`src/rtl/adc_spi_responder.sv`:
```
// adc_spi_responder: aclk-domain ADC emulator answering CNV/BUSY, streaming samples on SDO lanes and decoding mode commands.
module adc_spi_responder #(
  parameter int NUM_SDO = 4,
  parameter int DATA_WIDTH = 32,
  parameter int CNV_CYCLES = 14,
  parameter logic [DATA_WIDTH-1:0] TEST_PATTERN = 32'h8BADF00D
) (
  input  logic                  aclk,
  input  logic                  aresetn,
  input  logic                  spi_cnv,
  output logic                  spi_busy,
  input  logic                  spi_sck,
  input  logic                  spi_csn,
  input  logic                  spi_sdi,
  output logic [NUM_SDO-1:0]    spi_sdo,
  input  logic                  spi_resetn,
  input  logic [DATA_WIDTH-1:0] s_axis_tdata,
  input  logic                  s_axis_tvalid,
  output logic                  s_axis_tready,
  output logic                  reg_mode,
  output logic [1:0]            lane_md,
  output logic                  overrun
);
  localparam int CW = $clog2(CNV_CYCLES + 1);
  localparam int RW = $clog2(DATA_WIDTH + 1);
  logic [2:0] cnv_q, sck_q, csn_q;
  logic [1:0] sdi_q, rn_q;
  logic [CW-1:0] cnt;
  logic [RW-1:0] rcnt, rcnt_nxt, beats;
  logic [DATA_WIDTH-1:0] sample, shreg, shifted;
  logic [23:0] cmd;
  logic [4:0] bcnt;
  logic [2:0] w;
  logic [3:0] cur_top, nxt_top;
  logic data_ready, cnv_rise, sck_rise, csn_fall, csn_rise, csn_low, rd_en;
  always_comb begin
    cnv_rise = cnv_q[1] & ~cnv_q[2];
    sck_rise = sck_q[1] & ~sck_q[2];
    csn_fall = ~csn_q[1] & csn_q[2];
    csn_rise = csn_q[1] & ~csn_q[2];
    csn_low = ~csn_q[1];
    rd_en = ~reg_mode & data_ready;
    w = (lane_md == 2'b10 && NUM_SDO >= 4) ? 3'd4 : ((lane_md[1] ^ lane_md[0]) && NUM_SDO >= 2) ? 3'd2 : 3'd1;
    shifted = shreg << w;
    cur_top = w == 3'd4 ? shreg[DATA_WIDTH-1 -: 4] : w == 3'd2 ? {2'b0, shreg[DATA_WIDTH-1 -: 2]} : {3'b0, shreg[DATA_WIDTH-1]};
    nxt_top = w == 3'd4 ? shifted[DATA_WIDTH-1 -: 4] : w == 3'd2 ? {2'b0, shifted[DATA_WIDTH-1 -: 2]} : {3'b0, shifted[DATA_WIDTH-1]};
    beats = w == 3'd4 ? RW'(DATA_WIDTH / 4) : w == 3'd2 ? RW'(DATA_WIDTH / 2) : RW'(DATA_WIDTH);
    rcnt_nxt = rcnt + 1'b1;
  end
  always_ff @(posedge aclk) begin
    if (!aresetn) begin
      cnv_q <= '0;
      sck_q <= '0;
      csn_q <= '1;
      sdi_q <= '0;
      rn_q <= '0;
      spi_busy <= 1'b0;
      spi_sdo <= '0;
      s_axis_tready <= 1'b0;
      reg_mode <= 1'b0;
      lane_md <= 2'b00;
      overrun <= 1'b0;
      data_ready <= 1'b0;
      cmd <= '0;
      bcnt <= '0;
      shreg <= '0;
      sample <= '0;
      rcnt <= '0;
      cnt <= '0;
    end else begin
      cnv_q <= {cnv_q[1:0], spi_cnv};
      sck_q <= {sck_q[1:0], spi_sck};
      csn_q <= {csn_q[1:0], spi_csn};
      sdi_q <= {sdi_q[0], spi_sdi};
      rn_q <= {rn_q[0], spi_resetn};
      s_axis_tready <= 1'b0;
      if (!rn_q[1]) begin
        spi_busy <= 1'b0;
        spi_sdo <= '0;
        reg_mode <= 1'b0;
        lane_md <= 2'b00;
        data_ready <= 1'b0;
        cmd <= '0;
        bcnt <= '0;
        shreg <= '0;
        rcnt <= '0;
        cnt <= '0;
      end else begin
        if (csn_fall) begin
          cmd <= '0;
          bcnt <= '0;
          rcnt <= '0;
          if (rd_en) spi_sdo <= cur_top[NUM_SDO-1:0];
        end
        if (sck_rise && csn_low) begin
          cmd <= {cmd[22:0], sdi_q[1]};
          if (bcnt != 5'd24) bcnt <= bcnt + 1'b1;
          if (rd_en) begin
            shreg <= shifted;
            rcnt <= rcnt_nxt;
            if (rcnt_nxt == beats) begin
              data_ready <= 1'b0;
              spi_sdo <= '0;
            end else
              spi_sdo <= nxt_top[NUM_SDO-1:0];
          end
        end
        if (csn_rise) begin
          spi_sdo <= '0;
          if (rd_en) data_ready <= 1'b0;
          if (bcnt == 5'd24) begin
            if (!reg_mode && cmd[23:21] == 3'b101) reg_mode <= 1'b1;
            if (reg_mode && cmd[23:8] == 16'h8020) lane_md <= cmd[7:6];
            if (reg_mode && cmd[23:8] == 16'h8014 && cmd[0]) reg_mode <= 1'b0;
          end
        end
        if (cnv_rise) begin
          if (reg_mode || spi_busy)
            overrun <= 1'b1;
          else begin
            spi_busy <= 1'b1;
            cnt <= CW'(CNV_CYCLES - 1);
            sample <= s_axis_tvalid ? s_axis_tdata : TEST_PATTERN;
            s_axis_tready <= s_axis_tvalid;
          end
        end
        // completion comes last so a fresh sample wins over a same-cycle shift or abort
        if (spi_busy) begin
          if (cnt == '0) begin
            spi_busy <= 1'b0;
            shreg <= sample;
            data_ready <= 1'b1;
            rcnt <= '0;
            if (data_ready || csn_low) overrun <= 1'b1;
          end else
            cnt <= cnt - 1'b1;
        end
      end
    end
  end
endmodule

```
`config.mk`:
```
export PLATFORM = asap7
export DESIGN_NAME = adc_spi_responder
export DESIGN_NICKNAME = d
export VERILOG_FILES = /design/src/rtl/adc_spi_responder.sv
export SDC_FILE = /design/constraint.sdc
export NUM_CORES = 1
export LEC_CHECK = 0
export BUFFER_PORTS_ARGS = -buffer_cell BUFx2_ASAP7_75t_R
export CAP_MARGIN = 20
export CORE_ASPECT_RATIO = 0.9
export CORE_UTILIZATION = 50
export CORNER = WC
export CTS_CLUSTER_SIZE = 14
export DETAILED_ROUTE_END_ITERATION = 8
export GPL_TIMING_DRIVEN = 0
export PLACE_DENSITY = 0.77
export SYNTH_ARGS = -nofsm -noshare
export SYNTH_HDL_FRONTEND = slang
export SYNTH_SLANG_ARGS = --single-unit
```
`constraint.sdc`:
```
# times in ps, capacitances in fF
create_clock -name aclk -period 550 [get_ports aclk]
set_clock_uncertainty 15 [all_clocks]
set_input_delay 110 -clock aclk [delete_from_list [all_inputs] [get_ports aclk]]
set_output_delay 110 -clock aclk [all_outputs]
set_load 5 [all_outputs]
```
==> flow_summary.yaml, run 1 <==
pwr:
  ir_drop_v: 0.00181
  leakagePower_nw: 1520
  p_per_area_nw_per_um2: 4240
die:
  core_um2: 190
  ios: 50
  fp.dieArea_um2: 256
  die_y_um: 15.3
  start_util: 0.515
  die_w_um: 16.8
  rows: 48
clock_tree:
  cts_root_buf: "BUFx4"
  cts_sinks: 127
  clk_latency_ps: 124
  cts_tree: "built"
  postCtsSetupRepairBufs: 0
  htree_levels: 4
  clock_path_buffers: 2
  path_clk_slew_ps: 22
  cts-buffers-inserted: 17
hold_path:
  min_to: "csn_q[0]"
  hold_depth: 2
  hp-class: "in2reg"
  min_from: "spi_csn"
sta:
  min_period_over_period: 0.953
  fmax_ghz: 1.91
  holdWs_ps: 7.14
  tightest_slew_ps: 102
  totalNegativeSetupSlack_ps: 0
  setup_violations: 0
  rsz0062_at_grt: "no"
  layout_min_cycle_time_ps: 524
  fin_ws_ps: 25.6
  report.final.hold_viol_count: 0
  slew-limit-headroom: 0.680
  finalMaxSlewViolations: 0
critical_path:
  path_common_cell: "BUFx2"
  slowest_stage: "DFFHQNx1"
  end_kind: "primary output"
  regToRegSetupSlack_ps: 56
  cp_cell_sequence: "INVx1, BUFx2, BUFx2"
  cpPeakStageDelay_ps: 96
  worstRegToRegCells: 7
  crit_type: "reg2out"
  reg2reg_from: "lane_md[1]"
  cp.arrival_ps: 399
  crit_fanout: 19
  critical_path.startpoint_type: "flip-flop"
  required_ps: 425
  worstReg2RegEnd: "shreg[4]"
synth:
  syn_avg_cell_area_um2: 0.126
  synth-simple-area-share: 0.221
  synth_comb_area_leader: "compound AO/OA/AOI/OAI gates"
  syn-cell-area_um2: 98.1
  synth_cell_types: 30
  synthAdderAreaFrac: 0
  synth_xor_area_frac: 0.00654
  synth_nets: 817
  synth_compound_area_frac: 0.287
  ys_ff_latch: 127
  postSynthCellCount: 777
  ys_seq_area_frac: 0.378
  synth-warning-count: 1
drt:
  dr.pass1.iters: 4
  viasPerCell: 7.64
  drc: 0
  wire_per_inst_um: 2.08
  wirelength_um: 1990
  drtIter0Drc: 233
  drtAntennaViolNets: 0
  vias: 7303
global_routing:
  grt_usage: 0.0959
  overflow: 0
  grt_pass1_wl_um: 3190
  grt_max_degree: 20
  grt_pass1_vias: 6637
final_layout:
  diodes: 0
  drive_gt1_frac: 0.457
  layout_commonest_cell: "BUFx2"
  final_nets: 887
  fill_cells: 972
  area_delta_synth_final_pct: 12.1
  final_cell_mix: "148 x BUFx2, 127 x DFFHQNx1, 113 x OA211x2"
  layout.cells.non_filler: 956
placed_design:
  gp_congestion: 0.563
  dp_cells: 921
  pre_cts_ws_ps: 74.3
  dp_hpwl_um: 1460
  port_buffers: 48
run_status:
  outcome: "complete, no violations"
flow_run:
  maxCapViolCount: 0
==> worst max-delay path: cells and delay by family (launching register included) <==
family                 cells  cell delay (ps)
buffers and inverters      3              178
flip-flops                 1               96
==> worst max-delay path by stage <==
stage	from	end	slack [ps]	cells after the start
global route	lane_md[1]	lane_md[1]	6	3
CTS	lane_md[0]	lane_md[0]	14	3
detailed placement	csn_q[1]	shreg[22]	74	8
floorplan	reg_mode	shreg[16]	101	8
global placement	csn_q[1]	shreg[16]	77	8
finish	lane_md[1]	lane_md[1]	26	3
==> Yosys cell counts <==
cell type,n,share of area
AO21x1,19,0.017
INVx2,1,0.00059
OA211x2,113,0.13
BUFx4f,1,0.0012
NOR2x1,45,0.040
BUFx6f,3,0.0045
XOR2x2,1,0.0016
AOI21x1,5,0.0059
BUFx2,95,0.071
NAND2x1,24,0.021
OAI21x1,6,0.0071
AO221x1,3,0.0045
AND4x1,10,0.010
OA21x2,45,0.047
AO22x1,1,0.0013
NOR3x1,1,0.0016
OR3x1,80,0.071
OR4x1,10,0.010
AND3x1,23,0.021
AND2x2,17,0.015
INVx1,69,0.031
AND5x1,3,0.0036
INVx3,1,0.00074
OR5x1,1,0.0012
XNOR2x2,3,0.0049
AO32x1,10,0.012
OR2x2,28,0.025
AOI211x1,31,0.055
DFFHQNx1,127,0.38
AO31x2,1,0.0024
==> state kept, by name, indices dropped and copies added, names as in the netlist, 2 cells and up <==
register  count
rcnt          6
cmd          24
cnt           4
sck_q         3
cnv_q         3
rn_q          2
lane_md       2
sdi_q         2
sample       32
spi_sdo       4
csn_q         3
shreg        32
bcnt          5
==> timing repair <==
action,4_1_cts,5_1_grt
hold endpoints to repair,4,0
setup endpoints to repair,1,1
cloned,0,0
pin swaps,0,0
hold buffers,4,0
resized for setup,0,1
==> cells by family after synthesis <==
family | Yosys count
and+or+nand+nor | 242
AOI/OAI and AO/OA | 234
buffers and inverters | 170
DFF | 127
xor gates and xnor gates | 4
==> where the power goes <==
part           total (mW)  switching [mW]  internal (mW)
logic              0.0162         0.00807        0.00705
registers           0.218        0.000909          0.217
clock network       0.231          0.0922          0.139
total               0.466           0.101          0.363
==> per-stage QoR <==
step                      utilization  cell area [um2]  total power [mW]
after floorplan                     -             98.1             0.236
after global placement          0.548              104             0.241
after detailed placement        0.548              104             0.241
after CTS                       0.577              110             0.469
after global routing            0.578              110             0.476
final                           0.578              110             0.466
==> layer usage <==
layer,track usage,vias up,routed length (um)
M7,0,-,0
M6,0,0,0
M5,0.0200,0,29
M4,0.0378,39,228
M3,0.175,468,902
M2,0.237,3922,826
M1,-,2874,-
==> cell type report <==
| cell class | instances | area (um2) | area share |
|---|---|---|---|
| multi-input cells | 480 | 50.4 | 0.458 |
| flip-flops and latches | 127 | 37.0 | 0.337 |
| plain buffers | 98 | 7.41 | 0.0674 |
| clock buffers | 23 | 4.48 | 0.0407 |
| repair buffers | 52 | 3.79 | 0.0345 |
| inverters | 71 | 3.16 | 0.0288 |
| well taps | 96 | 2.80 | 0.0255 |
| clock inverters | 9 | 0.860 | 0.00782 |
No activity file was read; power rests on OpenSTA's default activity.
==> run 2: changes to the inputs <==
- ABC_AREA: default -> 1
==> flow_summary.yaml, run 2 <==
synth:
  syn-cell-area_um2: 96.2
  ys_seq_area_frac: 0.385
  synth_top_area_frac: 0.385
  ys.flop_type: "DFFHQNx1"
  synth_most_common_cell: "DFFHQNx1"
  postSynthCellCount: 777
  synthArstFlopShare: 0
  synth_cell_types: 38
  synth_nets: 817
  synth-warning-count: 1
  syn_avg_cell_area_um2: 0.124
  synthTopCellsByArea: "DFFHQNx1 38%, INVx1 5.6%, AOI21x1 5.3%"
  yosys.area.top_type: "DFFHQNx1"
  ys_ff_latch: 127
  synthTopCellsByCount: "127 x DFFHQNx1, 123 x INVx1, 70 x BUFx2, 55 x NAND2x1, 44 x AOI21x1"
clock_tree:
  cts_resized: 0
  clk_latency_ps: 123
  clock_path_buffers: 2
  cts_tree: "built"
  cts-buffers-inserted: 17
  path_clk_slew_ps: 23
  htree_levels: 4
  cts_sinks: 127
  cts_root_buf: "BUFx4"
drt:
  drc: 0
  vias: 6905
  viasPerCell: 7.21
  drtAntennaViolNets: 0
  dr.pass1.iters: 4
  drtIter0Drc: 163
  wirelength_um: 1880
  wire_per_inst_um: 1.96
final_layout:
  top_regs: "sample: 32 flops, shreg: 32 flops, cmd: 24 flops"
  drive_gt1_frac: 0.317
  fill_cells: 1006
  final_nets: 889
  diodes: 0
  final_cell_mix: "127 x DFFHQNx1, 123 x BUFx2, 123 x INVx1"
  layout_commonest_cell: "DFFHQNx1"
  layout.cells.non_filler: 958
  area_delta_synth_final_pct: 12.9
  fin_util: 0.575
global_routing:
  grt_usage: 0.0921
  grt_max_degree: 17
  overflow: 0
  grt_pass1_wl_um: 2980
  grt_pass1_vias: 6196
hold_path:
  hold_depth: 2
  min_to: "csn_q[0]"
  min_from: "spi_csn"
  hp-class: "in2reg"
placed_design:
  port_buffers: 48
  dp_cells: 921
  gp_congestion: 0.584
  dp_hpwl_um: 1390
critical_path:
  required_ps: 425
  reg2reg_from: "csn_q[1]"
  crit_fanout: 10
  crit_type: "reg2out"
  end_kind: "primary output"
  regToRegSetupSlack_ps: 96
  cp.arrival_ps: 393
  critical_path.startpoint_type: "flip-flop"
  worstRegToRegCells: 10
  worstReg2RegEnd: "shreg[29]"
pwr:
  p_sw_mw: 0.102
  switching_share: 0.211
  internal_power_mw: 0.380
  leakagePower_nw: 1440
  p_per_area_nw_per_um2: 4450
  ir_drop_v: 0.00205
  seqPwrFrac: 0.452
  comb_power_share: 0.036
  p_clk_frac: 0.512
die:
  die_w_um: 16.6
  start_util: 0.509
  core_um2: 189
  fp.dieArea_um2: 252
  ios: 50
  die_y_um: 15.2
  rows: 48
sta:
  setup_violations: 0
  finalMaxSlewViolations: 0
  report.final.hold_viol_count: 0
  min_period_over_period: 0.941
  tightest_slew_ps: 129
  totalNegativeSetupSlack_ps: 0
  rsz0062_at_grt: "no"
  fmax_ghz: 1.93
  layout_min_cycle_time_ps: 518
  slew-limit-headroom: 0.598
  holdWs_ps: 8.73
flow_run:
  maxCapViolCount: 0
run_status:
  outcome: "complete, no violations"
-- run 2: power by group through the flow --
stage	combinational, mW	clock, mW	sequential [mW]
2_1_floorplan	0.0112	0	0.225
3_3_place_gp	0.0168	0	0.226
3_5_place_dp	0.0169	0	0.226
4_1_cts	0.0173	0.249	0.218
5_1_grt	0.0182	0.256	0.218
6_report	0.0173	0.247	0.218
-- run 2: through the flow --
step / worst slack [ps] / total power, mW / cell area, um2
6_report: 32.4 / 0.483 / 109
5_1_grt: 19.4 / 0.493 / 109
4_1_cts: 31.4 / 0.484 / 109
3_5_place_dp: 86.5 / 0.242 / 103
3_3_place_gp: 86.7 / 0.242 / 103
2_1_floorplan: 124 / 0.237 / 96.2
-- run 2: routing by layer --
| metal | wire length [um] | up-vias | track usage |
|---|---|---|---|
| M7 | 0 | - | 0 |
| M4 | 182 | 45 | 0.0297 |
| M3 | 859 | 402 | 0.170 |
| M1 | - | 2746 | - |
| M6 | 0 | 0 | 0 |
| M5 | 35 | 0 | 0.0229 |
| M2 | 797 | 3712 | 0.227 |
-- run 2: cells by family after synthesis --
kind of cell,synth area share
AND/OR/NAND/NOR,0.205
flip-flops,0.385
XOR/XNOR,0.00167
AO/OA/AOI/OAI,0.278
buffers and inverters,0.130
-- run 2: critical path: stages (launching register included) --
cell and delay, ps:
DFFHQNx1 92, INVx2 50, BUFx2 69, BUFx2 57
-- run 2: what timing repair did --
action / CTS / global route
setup endpoints to repair: 1 / 0
setup buffers: 1 / 0
hold endpoints to repair: 4 / 0
hold buffers: 4 / 0
-- run 2: final cells by class --
type                    count  area [um2]  share of cell area
plain buffers              82        6.62              0.0609
clock buffers              23        4.97              0.0458
clock inverters             9       0.773             0.00711
inverters                 130        5.93              0.0546
multi-input cells         438        46.7               0.429
flip-flops and latches    127        37.0               0.341
well taps                  96        2.80              0.0258
repair buffers             53        3.86              0.0356
-- run 2: how the worst max path moves through the flow --
stage	depth (start not counted)	end	slack [ps]	from
floorplan	7	shreg[28]	124	spi_busy
global placement	9	spi_sdo[1]	87	lane_md[0]
detailed placement	9	spi_sdo[1]	87	lane_md[0]
CTS	3	lane_md[0]	31	lane_md[0]
global route	3	lane_md[0]	19	lane_md[0]
finish	3	lane_md[0]	32	lane_md[0]
==> run 3: changes to the inputs <==
- CORE_ASPECT_RATIO: 0.9 -> 1.2
==> flow_summary.yaml, run 3 (synthesized netlist as in run 2, its figures left out) <==
critical_path:
  setup.worst_path.end: "lane_md[0]"
  crit_fanout: 18
  crit_start: "lane_md[0]"
  regToRegSetupSlack_ps: 43
  worstReg2RegEnd: "data_ready"
  crit_type: "reg2out"
  cp.arrival_ps: 396
  critical_path.startpoint_type: "flip-flop"
  end_kind: "primary output"
  worstRegToRegCells: 9
  required_ps: 425
  reg2reg_from: "lane_md[0]"
die:
  start_util: 0.513
  fp.dieArea_um2: 252
  die_w_um: 14.7
  core_um2: 188
  rows: 55
  ios: 50
  die_y_um: 17.2
pwr:
  p_per_area_nw_per_um2: 4730
  ir_drop_v: 0.00182
  leakagePower_nw: 1460
placed_design:
  gp_congestion: 0.577
  pre_cts_ws_ps: 81.1
  port_buffers: 48
  dp_cells: 935
  dp_hpwl_um: 1390
clock_tree:
  postCtsSetupRepairBufs: 0
  cts_tree: "built"
  htree_levels: 4
  path_clk_slew_ps: 24
  cts-buffers-inserted: 17
  cts_root_buf: "BUFx4"
  cts_sinks: 127
  clk_latency_ps: 125
  clock_path_buffers: 2
drt:
  drtIter0Drc: 194
  viasPerCell: 7.09
  drtAntennaViolNets: 0
  vias: 6873
  wire_per_inst_um: 1.93
  drc: 0
  wirelength_um: 1870
  dr.pass1.iters: 4
sta:
  layout_min_cycle_time_ps: 521
  slew-limit-headroom: 0.492
  holdWs_ps: 5.98
  fmax_ghz: 1.92
  setup_violations: 0
  report.final.hold_viol_count: 0
  finalMaxSlewViolations: 0
  fin_ws_ps: 28.9
  totalNegativeSetupSlack_ps: 0
  rsz0062_at_grt: "no"
  tightest_slew_ps: 163
  min_period_over_period: 0.947
final_layout:
  layout.cells.non_filler: 970
  layout_commonest_cell: "DFFHQNx1"
  area_delta_synth_final_pct: 14.6
  final_cell_mix: "126 x DFFHQNx1, 123 x INVx1, 121 x BUFx2"
  top_regs: "sample: 32 flops, shreg: 32 flops, cmd: 24 flops"
  fill_cells: 961
  drive_gt1_frac: 0.316
  diodes: 0
  final_nets: 887
  fin_util: 0.588
global_routing:
  grt_pass1_vias: 6210
  grt_max_degree: 19
  grt_usage: 0.0928
  grt_pass1_wl_um: 3020
  overflow: 0
flow_run:
  maxCapViolCount: 0
run_status:
  outcome: "complete, no violations"
hold_path:
  hp-class: "in2reg"
## run 3: what timing repair did
action / in CTS / in global routing
hold endpoints to repair: 4 / 0
resized for setup: 1 / 0
hold buffers: 4 / 0
setup endpoints to repair: 1 / 0
## run 3: metrics by stage
stage,area [um2],total power [mW]
floorplan,96.2,0.237
global placement,103,0.242
detailed placement,103,0.242
CTS,110,0.523
global route,110,0.532
finish,110,0.522
## run 3: worst max-delay path: stages, from the launching register on
cell      delay [ps]
DFFHQNx2         121
INVx2             78
BUFx2             69
## run 3: final cells by class
class | instances | area, um2 | share of cell area
well taps | 110 | 3.21 | 0.0291
multi-input cells | 438 | 46.7 | 0.423
clock buffers | 24 | 5.88 | 0.0533
flip-flops and latches | 127 | 37.0 | 0.336
plain buffers | 81 | 6.55 | 0.0594
repair buffers | 52 | 3.79 | 0.0344
clock inverters | 8 | 1.24 | 0.0112
inverters | 130 | 5.93 | 0.0538
## run 3: worst min-delay path by stage
stage / from / endpoint / depth (start not counted)
detailed placement: csn_q[0] / csn_q[1] / 1
finish: spi_csn / csn_q[0] / 2
floorplan: csn_q[0] / csn_q[1] / 1
global route: spi_csn / csn_q[0] / 2
CTS: spi_csn / csn_q[0] / 2
global placement: csn_q[0] / csn_q[1] / 1
## run 3: layer usage
layer  GRT usage  vias to the layer above  routed length, um
M6             0                        0                  0
M4        0.0277                       54                155
M5        0.0239                        0                 50
M2         0.217                     3705                730
M1             -                     2742                  -
M3         0.184                      372                937
M7             0                        -                  0
## run 3: power breakdown
| group | internal (mW) | switching [mW] |
|---|---|---|
| Sequential | 0.217 | 0.000722 |
| Combinational | 0.00709 | 0.00903 |
| Clock | 0.187 | 0.0988 |
| Total | 0.412 | 0.109 |
